===== config.mk =====
export PLATFORM = ihp-sg13g2
export DESIGN_NAME = tt_um_prio_code_decoder
export DESIGN_NICKNAME = d
export VERILOG_FILES = /design/src/rtl/tt_um_prio_code_decoder.sv
export SDC_FILE = /design/constraint.sdc
export NUM_CORES = 1
export LEC_CHECK = 0
export BUFFER_PORTS_ARGS = -buffer_cell sg13g2_buf_2
export CAP_MARGIN = 20
export CORE_MARGIN = 24
export CORE_UTILIZATION = 55
export CTS_CLUSTER_DIAMETER = 40
export DETAILED_ROUTE_END_ITERATION = 16
export PLACE_DENSITY = 0.86
export RECOVER_POWER = 100
export SLEW_MARGIN = 15
export SYNTH_ARGS = -nofsm -noshare
export SYNTH_HDL_FRONTEND = slang
export SYNTH_SLANG_ARGS = --single-unit

===== constraint.sdc =====
create_clock -name clk -period 1.8 [get_ports clk]
set_clock_uncertainty 0.1 [all_clocks]
set_input_delay 0.45 -clock clk [delete_from_list [all_inputs] [get_ports clk]]
set_output_delay 0.45 -clock clk [all_outputs]
set_load 0.01 [all_outputs]

===== src/rtl/tt_um_prio_code_decoder.sv =====
// Rebuilds a 16-bit bitmap from strobed priority-encoder codes (replace or OR-accumulate).
// Optional PRIO_RECHECK_EN adds a re-encoder for readback and a post-decode consistency check.
module tt_um_prio_code_decoder #(
  parameter int         SYNC_STAGES = 2,
  parameter logic [7:0] NONE_CODE   = 8'hF0
) (
  input  logic       clk,
  input  logic       rst_n,
  input  logic       ena,
  input  logic [7:0] ui_in,
  output logic [7:0] uo_out,
  input  logic [7:0] uio_in,
  output logic [7:0] uio_out,
  output logic [7:0] uio_oe
);

  logic [SYNC_STAGES-1:0] strobe_sync;
  logic [SYNC_STAGES-1:0] clear_sync;
  logic                   strobe_prev;
  logic                   strobe_edge;
  logic                   clear_s;
  logic [15:0]            bitmap, bitmap_nxt;
  logic                   err, err_nxt;
  logic                   none, none_nxt;
  logic                   ack, ack_nxt;
  logic                   mode;
  logic                   byte_sel;
  logic                   legal_bit;
  logic                   legal_none;
  logic [15:0]            onehot;
  logic [7:0]             byte_out;

  assign mode       = uio_in[2];
  assign byte_sel   = uio_in[3];
  assign clear_s    = clear_sync[SYNC_STAGES-1];
  assign strobe_edge = strobe_sync[SYNC_STAGES-1] & ~strobe_prev;
  assign legal_bit  = (ui_in < 8'd16);
  assign legal_none = (ui_in == NONE_CODE);
  assign onehot     = 16'd1 << ui_in[3:0];

  // Synchronisers and edge detect; prev tracks even during clear so no stale edge survives it
  always_ff @(posedge clk or negedge rst_n) begin
    if (!rst_n) begin
      strobe_sync <= '0;
      clear_sync  <= '0;
      strobe_prev <= 1'b0;
    end else begin
      strobe_sync <= {strobe_sync[SYNC_STAGES-2:0], uio_in[0]};
      clear_sync  <= {clear_sync[SYNC_STAGES-2:0], uio_in[1]};
      strobe_prev <= strobe_sync[SYNC_STAGES-1];
    end
  end

`ifdef PRIO_RECHECK_EN
  logic       chk_pend;
  logic [7:0] chk_code;
  logic [7:0] reenc;

  // MSB wins; an empty bitmap encodes as NONE_CODE
  function automatic logic [7:0] prio_enc(input logic [15:0] v);
    prio_enc = NONE_CODE;
    for (int i = 0; i < 16; i++)
      if (v[i]) prio_enc = 8'(i);
  endfunction

  assign reenc = prio_enc(bitmap);

  always_ff @(posedge clk or negedge rst_n) begin
    if (!rst_n) begin
      chk_pend <= 1'b0;
      chk_code <= 8'h00;
    end else begin
      chk_pend <= strobe_edge & ~clear_s & ~mode & (legal_bit | legal_none);
      chk_code <= ui_in;
    end
  end
`endif

  always_comb begin
    bitmap_nxt = bitmap;
    err_nxt    = err;
    none_nxt   = none;
    ack_nxt    = ack;
    if (clear_s) begin
      bitmap_nxt = 16'h0000;
      err_nxt    = 1'b0;
      none_nxt   = 1'b0;
    end else begin
      if (strobe_edge) begin
        ack_nxt = ~ack;
        if (legal_bit) begin
          bitmap_nxt = mode ? (bitmap | onehot) : onehot;
          none_nxt   = 1'b0;
        end else if (legal_none) begin
          if (!mode) bitmap_nxt = 16'h0000;
          none_nxt = 1'b1;
        end else begin
          err_nxt = 1'b1;
        end
      end
`ifdef PRIO_RECHECK_EN
      if (chk_pend && (reenc != chk_code)) err_nxt = 1'b1;
`endif
    end
  end

  // Decode stage: state updates at the detect edge
  always_ff @(posedge clk or negedge rst_n) begin
    if (!rst_n) begin
      bitmap <= 16'h0000;
      err    <= 1'b0;
      none   <= 1'b0;
      ack    <= 1'b0;
    end else begin
      bitmap <= bitmap_nxt;
      err    <= err_nxt;
      none   <= none_nxt;
      ack    <= ack_nxt;
    end
  end

  assign byte_out = byte_sel ? bitmap[15:8] : bitmap[7:0];

`ifdef PRIO_RECHECK_EN
  assign uo_out = uio_in[4] ? reenc : byte_out;
  logic unused_ok;
  assign unused_ok = &{1'b0, ena, uio_in[7:5]};
`else
  assign uo_out = byte_out;
  logic unused_ok;
  assign unused_ok = &{1'b0, ena, uio_in[7:4]};
`endif

  assign uio_out = {&bitmap, ack, none, err, 4'b0000};
  assign uio_oe  = 8'hF0;

endmodule


# Word level (Yosys, flattened, before mapping)
# Cells that the tools add are included.
[word_totals]
ff_bits = 24
out_inout_bits = 24
wordCells = 40
inputBits = 19
[classes]
shift = 1
magnitude_cmp = 1
mux = 15
n_eq_ne = 4
bitwise_logic = 5
n_reduce_logical = 7
[op_table]
columns = ["operator", "count"]
rows = [
  ["2-to-1 mux 16 bit", 6],
  ["OR 16 bit", 1],
  ["AND reduction 16 bit", 1],
  ["left shift 1 x 4 -> 16 bit (first input constant)", 1],
  ["== test 8 bit (second input constant)", 1],
  ["less-than comparator 8 x 5 -> 1 bit (second input constant)", 1],
  ["2-to-1 mux 1 bit", 8],
  ["2-to-1 mux 8 bit", 1],
  ["AND reduction 3 bit", 2],
  ["!= test 2 bit (second input constant)", 2],
  ["AND reduction 2 bit", 2],
  ["!= test 3 x 1 -> 1 bit (second input constant)", 1],
  ["NOT 1 bit", 3],
  ["nonzero test 3 bit", 1],
  ["nonzero test 2 bit", 1],
  ["bitwise AND 1 bit", 1],
]

# Depth between registers and ports, before layout
# Gate-level depths: netlist (run 1).
[logic_depth]
ltp_word = 6
depth_mapped = 6
depth_no_buf = 4

# Worst setup path before layout (run 1)
# OpenSTA, ideal clock, no wires.
[synth_timing]
path_type = "input port to flip-flop"
start = "in ui_in[0]"
end = "reg bitmap[12]"
path_slack_ps = 474
arrival_time_ps = 1107
setup_ps = 119
cell_stages = 6
required_time_ps = 1581
path_cell_list = "buf_8 nor4_2 a221oi_1 buf_4 or2_1 a21o_1"
[synth_via]
elab_chain_len = 6
word_cells_on_any_way = 11
[synth_rtl]
columns = ["item", "line_no", "source"]
rows = [
  ["from (decl)", "10", "input logic [7:0] ui_in,"],
  ["branches (longest 6 deep; another with less-than comparator 8 x 5 -> 1 bit)", "--", ""],
  ["to (signal assigned)", "115", "bitmap <= bitmap_nxt;"],
  ["to (decl)", "22", "logic [15:0] bitmap, bitmap_nxt;"],
]
# Parallel ways; which one is timed is not known. The select of a mux whose other input is x is not followed.
# A chain may end at the register's enable or synchronous reset.

# Worst setup path in the final report (run 1)
[layout_timing]
start = "in ui_in[1]"
end = "reg bitmap[6]"
# Same word-level chain as after synthesis.

==> impl_metrics.json, run 1 <==
{
  "status": "finished clean",
  "slowest_delay_ps": 340,
  "cts_root_buf": "buf_2",
  "slew_headroom_pct": 77.5,
  "finalSetupViolations": 0,
  "crit_required_ps": 1780,
  "avgSynthCellArea_um2": 16.2,
  "grt_antenna_before_repair": 0,
  "p_seq_share_pct": 76.5,
  "track_usage_pct": 5.17,
  "cts_buffers": 5,
  "portBuffers": 25,
  "nWellTaps": 0,
  "grt_max_degree": 9,
  "dp_hpwl_um": 3640,
  "n_fill_cell": 200,
  "peakVddDrop_v": 0.00159,
  "clock_sinks": 24,
  "grt_pass1_wl_um": 6910,
  "drc": 0,
  "fin_tns_setup_ps": 0,
  "cts.hold.buffers_added": 0,
  "avgRoutedWirePerCell_um": 25.6,
  "drt-initial-drc-count": 65,
  "pwr-share-clk_pct": 16.1,
  "first_pass_iters": 4,
  "dr_wl_metal3_um": 1970,
  "p_comb_share_pct": 7.4,
  "hold_viol_final": 0,
  "cp_slowest_cell": "a221oi_1",
  "yosys_warnings": 1,
  "die_h_um": 112,
  "p_sw_share_pct": 16.2,
  "io_pins": 43,
  "dieWidth_um": 112,
  "finalNetCount": 190,
  "core_area_um2": 3890,
  "vias": 1010,
  "place_area_um2": 2420,
  "ant_nets": 0,
  "drv_slew": 0,
  "cts_tree": "done",
  "intPower_uw": 815,
  "wirelength_um": 4320,
  "path_cells": "buf_1, nor4_1, a221oi_1, nor2_2, o21ai_1",
  "wl_metal4_um": 91,
  "std_cell_rows": 16,
  "diodes": 0,
  "period_minus_slack_ps": 1530,
  "drv_fanout": 0,
  "vias_per_cell": 5.98,
  "path_max_fanout": 8,
  "metal2Wirelength_um": 2260,
  "synth_area_leaders": "dfrbpq_1 (52%), o21ai_1 (11%), buf_1 (5.1%), nand2_1 (2.9%), nand4_1 (2.9%)",
  "clockBufferDepth": 2,
  "synth_cells": 141,
  "clk_pin_slew_worst_paths_ps": 60,
  "cp_data_arrival_time_ps": 1510,
  "die-area_um2": 12600,
  "min_path_type": "flip-flop to flip-flop",
  "start_util_pct": 58.6,
  "synth_top_area_share_pct": 51.6,
  "setup_slack_ps": 265,
  "start_kind": "input port",
  "clkLatencyLatePin_ps": 210,
  "cts_repair_resize_count": 0,
  "rsz0062_at_grt": "no",
  "fin_crit_sh_pct": 85.3,
  "end_kind": "flip-flop",
  "ys_seq_area_share_pct": 51.6,
  "post-place-ws_ps": 98.4,
  "max_freq_ghz": 0.652,
  "cellPowerDensity_nw_per_um2": 400,
  "yosys_register_bits": 24,
  "area_growth_pct": 6.68,
  "drv_cap": 0,
  "stdcell_area_um2": 2430,
  "power.switching_uw": 157,
  "worstSetupPathType": "input port to flip-flop",
  "netlist_area_um2": 2280,
  "p_leak_uw": 0.103,
  "drive_gt1_share_pct": 10.7,
  "tightest_slew_ps": 565,
  "synthDistinctLibCells": 27,
  "grt_pass1_vias": 1076,
  "synth_area_leader_cell": "dfrbpq_1",
  "cts.htree.levels": 2,
  "grt_overflow_total": 0,
  "place.gp.congestion": 0.530,
  "cts_setup_buffers": 0,
  "hold_ws_ps": 105
}
-- layout make-up --
type | count | area, µm² | area share [%]
Tie cell | 12 | 87.1 | 3.58
Sequential cell | 24 | 1180 | 48.3
Clock buffer | 5 | 45.4 | 1.86
Timing Repair Buffer | 33 | 259 | 10.7
Inverter | 10 | 54.4 | 2.24
Multi-Input combinational cell | 85 | 811 | 33.3
-- synth_stat cells --
cell type	count
tielo	1
a21oi_2	1
or2_1	1
nor2_2	1
nor3_1	4
inv_1	10
nor4_2	1
a221oi_1	2
buf_8	1
nand3_1	7
nand4_1	6
nand3b_1	1
nor2_1	8
nand2b_1	3
xor2_1	1
nor4_1	1
nor2b_1	5
a21o_1	2
or4_1	3
nand2_1	9
buf_1	16
buf_16	1
o21ai_1	28
dfrbpq_1	24
and4_1	1
buf_4	2
tiehi	1
-- placed cells by master, fill, tap and decap left out, drive strengths merged, types with 5 or more instances in the layout --
| cell | n |
|---|---|
| buf | 38 |
| o21ai | 28 |
| dfrbpq | 24 |
| inv | 10 |
| nand2 | 9 |
| nor2 | 9 |
| tielo | 8 |
| nand3 | 7 |
| nand4 | 6 |
| nor2b | 5 |
-- worst max-delay path: cells and delay by family --
family	cells	cell delay, ps
AOI/OAI and AO/OA	2	440
buffers and inverters	1	80
and+or+nand+nor	2	540
-- flip-flops by register name, summed over array words and instances (netlist names) --
register,count
ack,1
err,1
strobe_sync,2
strobe_prev,1
clear_sync,2
bitmap,16
none,1
-- final timing paths --
kind / startpoint / endpoint / slack (ps) / cells past startpoint
worst min register to register: clear_sync[0]$_DFF_PN0_ / clear_sync[1]$_DFF_PN0_ / 110 / 0
worst max-delay path: ui_in[1] / bitmap[6]$_DFFE_PN0P_ / 270 / 5
max in group asynchronous: rst_n / err$_DFFE_PN0P_ / 890 / 2
worst max register to register: clear_sync[1]$_DFF_PN0_ / bitmap[6]$_DFFE_PN0P_ / 600 / 3
min in group asynchronous: rst_n / clear_sync[1]$_DFF_PN0_ / 440 / 1
worst min-delay path: clear_sync[0]$_DFF_PN0_ / clear_sync[1]$_DFF_PN0_ / 110 / 0
-- power groups by stage --
stage,logic (µW),registers [µW],clock network [µW]
6_report,71.9,743,157
5_1_grt,81.3,743,186
4_1_cts,74.8,743,159
3_5_place_dp,74.5,756,0
3_3_place_gp,71.2,754,0
2_1_floorplan,55.3,753,0
-- cells by family (layout without fill, tap and decap cells) --
group | Yosys count | in the layout | share of synthesized area [%]
DFF | 24 | 24 | 51.6
AOI/OAI and AO/OA | 33 | 33 | 14.2
xor gates and xnor gates | 1 | 1 | 0.636
buffers and inverters | 30 | 48 | 11.8
and+or+nand+nor | 51 | 51 | 21.2
other | 2 | 12 | 0.636
-- through the flow --
stage                     util [%]  cells  total power [µW]
after floorplan                  -    151               808
after global placement        62.3    164               825
after detailed placement      62.3    164               831
after CTS                     63.5    169               977
after global routing          62.5    169              1010
final                         62.5    169               972
-- per-layer routing --
layer / GRT usage, % / vias up / part of all wire (%)
Metal1: - / 536 / -
Metal2: 13.3 / 451 / 52
Metal3: 8.00 / 23 / 46
Metal4: 0 / 0 / 2.1
Metal5: 0 / - / 0
(Power assumes the default switching activity.)
==> run 2: changes to the inputs <==
--- a/config.mk
+++ b/config.mk
@@ -5,13 +5,14 @@
 export SDC_FILE = /design/constraint.sdc
 export NUM_CORES = 1
 export LEC_CHECK = 0
+export ABC_AREA = 1
 export BUFFER_PORTS_ARGS = -buffer_cell sg13g2_buf_2
 export CAP_MARGIN = 20
 export CORE_MARGIN = 24
-export CORE_UTILIZATION = 55
+export CORE_UTILIZATION = 58
 export CTS_CLUSTER_DIAMETER = 40
 export DETAILED_ROUTE_END_ITERATION = 16
-export PLACE_DENSITY = 0.86
+export PLACE_DENSITY = 0.87
 export RECOVER_POWER = 100
 export SLEW_MARGIN = 15
 export SYNTH_ARGS = -nofsm -noshare
==> run 2 against run 1 <==
  * Final area increased by 19%
  * Register-to-register slack about the same
  * Clock-buffer cell count unchanged
  * Combinational power increased by 28%
  * Highest routed layer is now Metal5
  * Maximum frequency decreased by 4.8%
  * Wire length increased by 18%
  * Total power increased by 2.2%
  * Synthesized cell count increased by 33%
==> impl_metrics.json, run 2 <==
{
  "yosysMostFrequentCell": "nand2_1",
  "grt_max_degree": 9,
  "slew_headroom_pct": 90.6,
  "tightest_slew_ps": 236,
  "grt_overflow_total": 0,
  "ys_seq_area_share_pct": 43.2,
  "clock_sinks": 24,
  "cts_root_buf": "buf_2",
  "min_path_type": "flip-flop to flip-flop",
  "start_util_pct": 62.1,
  "portBuffers": 25,
  "crit_required_ps": 1790,
  "vias": 1339,
  "final_cell_mix": "nand2_1 (40), buf_1 (27), dfrbpq_1 (24)",
  "regMostFlops": "bitmap",
  "n_fill_cell": 242,
  "p_sw_share_pct": 17.3,
  "p_comb_share_pct": 9.3,
  "path_delay_family": "simple AND/OR/NAND/NOR gates",
  "die_h_um": 116,
  "max_freq_ghz": 0.620,
  "drv_fanout": 0,
  "avgSynthCellArea_um2": 14.5,
  "synth_top_flop_cell": "dfrbpq_1",
  "dieWidth_um": 116,
  "drt-initial-drc-count": 96,
  "place.gp.congestion": 0.573,
  "synth_cells": 187,
  "cp_data_arrival_time_ps": 1600,
  "intPower_uw": 821,
  "cp_common_cell": "nand2_2",
  "clk_pin_slew_worst_paths_ps": 70,
  "core_area_um2": 4380,
  "p_seq_share_pct": 74.5,
  "cellPowerDensity_nw_per_um2": 344,
  "cts.hold.buffers_added": 0,
  "track_usage_pct": 5.34,
  "synth_commonest_cells": "nand2_1 (36), dfrbpq_1 (24), nand3_1 (23)",
  "cp_slowest_cell": "nor2_1",
  "cts_buffers": 5,
  "cts_setup_buffers": 0,
  "grt_pass1_wl_um": 8270,
  "nWellTaps": 0,
  "dp_hpwl_um": 4150,
  "std_cell_rows": 17,
  "die-area_um2": 13600,
  "vias_per_cell": 6.17,
  "drv_cap": 0,
  "pwr-share-clk_pct": 16.2,
  "slowest_delay_ps": 160,
  "yosys_register_bits": 24,
  "start_kind": "input port",
  "status": "finished clean",
  "grt_antenna_before_repair": 0,
  "largest_reg_flops": 16,
  "drc": 0,
  "grt_pass1_vias": 1319,
  "path_max_fanout": 8,
  "largestRegisters": "bitmap x16, clear_sync x2, strobe_sync x2",
  "final_cells": 217,
  "synthDistinctLibCells": 25,
  "netlist_area_um2": 2720,
  "fin_crit_sh_pct": 89.6,
  "area_growth_pct": 6.20,
  "multi_input_comb_area_um2": 1210,
  "end_kind": "flip-flop",
  "finalNetCount": 238,
  "io_pins": 43,
  "drive_gt1_share_pct": 15.2,
  "finalSetupViolations": 0,
  "peakVddDrop_v": 0.00218,
  "p_leak_uw": 0.100,
  "seq_area_um2": 1180,
  "cts.htree.levels": 2,
  "clkLatencyLatePin_ps": 200,
  "worstSetupPathType": "input port to flip-flop",
  "hold_viol_final": 0,
  "first_pass_iters": 4,
  "rsz0062_at_grt": "no",
  "avgRoutedWirePerCell_um": 23.4,
  "ant_nets": 0,
  "fin_tns_setup_ps": 0,
  "cts_repair_resize_count": 0,
  "cts_tree": "done",
  "hold_ws_ps": 96.0,
  "period_minus_slack_ps": 1610,
  "clockBufferDepth": 2,
  "diodes": 0,
  "synth_top_area_share_pct": 43.2,
  "synth_area_leaders": "dfrbpq_1 (43%), nand2_1 (9.6%), nand3_1 (7.7%), nand2_2 (6.4%), mux2_1 (5.3%)",
  "power.switching_uw": 172,
  "path_buf_inv": 2,
  "layout_commonest_cell": "nand2_1",
  "wirelength_um": 5080,
  "drv_slew": 0,
  "yosys_warnings": 1,
  "path_cells": "buf_2, nor2_1, nand2_2, nor2b_1, nand2_2, nand2_2, nand2_2, nand2_2, nand2_2, buf_2, nand2_1, nand2_1",
  "synth_area_leader_cell": "dfrbpq_1",
  "place_inst": 212
}
[run 2: cell count changes after synthesis, moves of 4 or more]
cell     change
nand4_1      +6
o21ai_1     -27
nand3_1     +16
a22oi_1      +4
a21oi_1     +13
nand2_2     +16
nand2_1     +27
mux2_1       +8
nor2b_1      -4
inv_1        -4
[run 2: final timing paths]
check | startpoint | endpoint | slack [ps] | depth (start not counted)
worst min register to register | strobe_sync[0]$_DFF_PN0_ | strobe_sync[1]$_DFF_PN0_ | 100 | 0
min in group asynchronous | rst_n | bitmap[12]$_DFFE_PN0P_ | 410 | 1
worst max register to register | strobe_sync[1]$_DFF_PN0_ | bitmap[10]$_DFFE_PN0P_ | 610 | 7
max in group asynchronous | rst_n | bitmap[0]$_DFFE_PN0P_ | 730 | 3
worst max-delay path | ui_in[1] | bitmap[10]$_DFFE_PN0P_ | 190 | 12
worst min-delay path | strobe_sync[0]$_DFF_PN0_ | strobe_sync[1]$_DFF_PN0_ | 100 | 0
[run 2: cell families (layout without fill, tap and decap cells)]
| kind of cell | after synthesis | count (layout) | share of synthesized area [%] |
|---|---|---|---|
| buffers and inverters | 33 | 53 | 10.9 |
| and+or+nand+nor | 101 | 101 | 33.2 |
| xor gates and xnor gates | 1 | 1 | 0.534 |
| AOI/OAI and AO/OA | 18 | 18 | 6.27 |
| DFF | 24 | 24 | 43.2 |
| other | 2 | 12 | 0.534 |
| muxes | 8 | 8 | 5.34 |
[run 2: power by group through the flow]
stage / clock, µW / combinational, µW / sequential (µW)
floorplan: 0 / 70.9 / 753
global placement: 0 / 91.7 / 754
finish: 161 / 92.2 / 740
detailed placement: 0 / 95.3 / 755
global route: 186 / 102 / 740
CTS: 165 / 95.6 / 741
[run 2: per-stage QoR]
stage	utilization (%)	setup WS [ps]	total power, µW	area (µm²)
2_1_floorplan	-	412	824	2790
3_3_place_gp	66.0	190	846	2890
3_5_place_dp	66.0	134	850	2890
4_1_cts	67.0	312	1000	2940
5_1_grt	65.9	114	1030	2890
6_report	65.9	188	993	2890
[run 2: per-layer routing]
metal   up-vias  global-route usage, %  wire [µm]
Metal4        3                      0        197
Metal2      598                   13.1       2500
Metal3       55                   8.75       2370
Metal5        -                      0         10
Metal1      683                      -          -
[run 2: layout make-up]
cell class,instances,area share [%]
Sequential cell,24,40.7
Multi-Input combinational cell,128,42.0
Inverter,8,1.88
Clock buffer,5,1.57
Tie cell,12,3.02
Timing Repair Buffer,40,10.9
==> run 3: changes to the inputs <==
--- a/config.mk
+++ b/config.mk
@@ -14,7 +14,7 @@
 export DETAILED_ROUTE_END_ITERATION = 16
 export PLACE_DENSITY = 0.87
 export RECOVER_POWER = 100
-export SLEW_MARGIN = 15
+export SLEW_MARGIN = 20
 export SYNTH_ARGS = -nofsm -noshare
 export SYNTH_HDL_FRONTEND = slang
 export SYNTH_SLANG_ARGS = --single-unit
==> constraint.sdc (replaced) <==
create_clock -name clk -period 2.1 [get_ports clk]
set_clock_uncertainty 0.1 [all_clocks]
set_input_delay 0.525 -clock clk [delete_from_list [all_inputs] [get_ports clk]]
set_output_delay 0.525 -clock clk [all_outputs]
set_load 0.01 [all_outputs]
==> run 3 against run 2 <==
  * Global-route usage grew 0.11 points
  * Critical path depth did not move
  * Register-to-register slack improved by 250 ps
  * Clock-buffer cell count unchanged
  * Flip-flop and latch count unchanged
  * Largest cell class unchanged
==> impl_metrics.json, run 3 (synthesis results as in run 2) <==
{
  "place.gp.congestion": 0.573,
  "dp_hpwl_um": 4220,
  "rr_endpoint": "bitmap[1]$_DFFE_PN0P_",
  "p_sw_share_pct": 17.7,
  "cts_buffers": 5,
  "regMostFlops": "bitmap",
  "nWellTaps": 0,
  "holdPathEnd": "clear_sync[1]$_DFF_PN0_",
  "diodes": 0,
  "reg2reg_depth": 7,
  "layout_commonest_cell": "nand2_1",
  "grt_pass1_vias": 1329,
  "drc": 0,
  "track_usage_pct": 5.45,
  "multi_input_comb_area_um2": 1220,
  "crit_required_ps": 2070,
  "start_util_pct": 62.1,
  "place_inst": 211,
  "dr_wl_metal3_um": 2390,
  "power.switching_uw": 152,
  "pwr-share-clk_pct": 16.5,
  "finalNetCount": 237,
  "drv_fanout": 0,
  "p_leak_uw": 0.101,
  "max_freq_ghz": 0.567,
  "period_minus_slack_ps": 1760,
  "io_pins": 43,
  "start_kind": "input port",
  "wirelength_um": 5220,
  "seq_area_um2": 1180,
  "cts_repair_resize_count": 0,
  "min_path_cells": 0,
  "final_cell_mix": "nand2_1 (38), buf_1 (27), dfrbpq_1 (24)",
  "drive_gt1_share_pct": 15.7,
  "grt.busiest_layer": "Metal2",
  "vias": 1354,
  "largestRegisters": "bitmap x16, clear_sync x2, strobe_sync x2",
  "area_growth_pct": 6.14,
  "drv_slew": 0,
  "grtUsagemetal3_pct": 8.57,
  "hold_viol_final": 0,
  "min_path_type": "flip-flop to flip-flop",
  "clockBufferDepth": 2,
  "finalSetupViolations": 0,
  "p_comb_share_pct": 9.3,
  "largest_reg_flops": 16,
  "p_seq_share_pct": 74.2,
  "path_max_fanout": 8,
  "rsz0062_at_grt": "no",
  "ant_nets": 0,
  "grt_overflow_total": 0,
  "dieWidth_um": 116,
  "std_cell_rows": 17,
  "grt_max_degree": 9,
  "worstSetupPathType": "input port to flip-flop",
  "end_kind": "flip-flop",
  "r2r-start": "strobe_sync[1]$_DFF_PN0_",
  "wl_metal4_um": 294,
  "fin_tns_setup_ps": 0,
  "vias_per_cell": 6.27,
  "core_area_um2": 4380,
  "reg2reg_slack_ps": 860,
  "fin_crit_sh_pct": 84.0,
  "peakVddDrop_v": 0.00302,
  "hold_path_startpoint": "clear_sync[0]$_DFF_PN0_",
  "grtUsagemetal4_pct": 0.0340,
  "grt_antenna_before_repair": 0,
  "hold_ws_ps": 87.9,
  "clock_sinks": 24,
  "tightest_slew_ps": 238,
  "metal2Wirelength_um": 2540,
  "n_fill_cell": 236,
  "portBuffers": 25,
  "final_cells": 216,
  "avgRoutedWirePerCell_um": 24.2,
  "drt-initial-drc-count": 93,
  "first_pass_iters": 4,
  "clk_pin_slew_worst_paths_ps": 90,
  "cts.htree.levels": 2,
  "grt_pass1_wl_um": 8350,
  "cts.hold.buffers_added": 0,
  "status": "finished clean",
  "clkLatencyLatePin_ps": 210,
  "die-area_um2": 13600,
  "intPower_uw": 703,
  "die_h_um": 116,
  "cellPowerDensity_nw_per_um2": 296,
  "use_metal2_pct": 13.8,
  "drv_cap": 0,
  "slew_headroom_pct": 90.5,
  "cts_tree": "done",
  "cts_setup_buffers": 0,
  "cp_data_arrival_time_ps": 1740,
  "cts_root_buf": "buf_2"
}
## run 3: area by class of cell
cell class	count	share of cell area [%]
tie	12	3.02
timing repair buffer	39	10.6
multi-input combinational	128	42.2
inverter	8	1.89
sequential	24	40.7
clock buffer	5	1.57
## run 3: how the worst max path moves through the flow
stage                             endpoint  cells past startpoint      start
floorplan                        uo_out[0]                      2  uio_in[3]
global placement    bitmap[13]$_DFFE_PN0P_                     12   ui_in[1]
detailed placement   bitmap[1]$_DFFE_PN0P_                     12   ui_in[1]
CTS                  bitmap[1]$_DFFE_PN0P_                     12   ui_in[1]
global route         bitmap[1]$_DFFE_PN0P_                     12   ui_in[1]
finish               bitmap[1]$_DFFE_PN0P_                     12   ui_in[1]
## run 3: worst max-delay path, stage by stage
cell and delay (ps):
buf_2 90, nor2_1 170, nand2_2 70, nor2b_1 100, nand2_1 90, nand2_1 50, nand2_2 80, nand2_2 80
buf_1 120, buf_1 170, nand3_1 120, nand2_1 60
## run 3: per-layer routing
layer   share of wire, %  up-vias
Metal4               5.6        0
Metal5                 0        -
Metal3                46       64
Metal1                 -      679
Metal2                49      611
## run 3: stage by stage
step / utilization, % / worst slack [ps] / instance area (µm²) / power, µW
2_1_floorplan: - / 575 / 2790 / 706
3_3_place_gp: 65.7 / 365 / 2880 / 724
5_1_grt: 65.9 / 197 / 2890 / 882
3_5_place_dp: 65.7 / 275 / 2880 / 728
6_report: 65.9 / 336 / 2890 / 854
4_1_cts: 66.8 / 484 / 2920 / 861
## run 3: power by group through the flow
stage               Sequential (µW)  Clock (µW)  Combinational, µW
finish                          634         141               79.0
global placement                646           0               77.4
global route                    634         160               86.9
floorplan                       645           0               60.8
CTS                             635         145               81.0
detailed placement              647           0               80.6
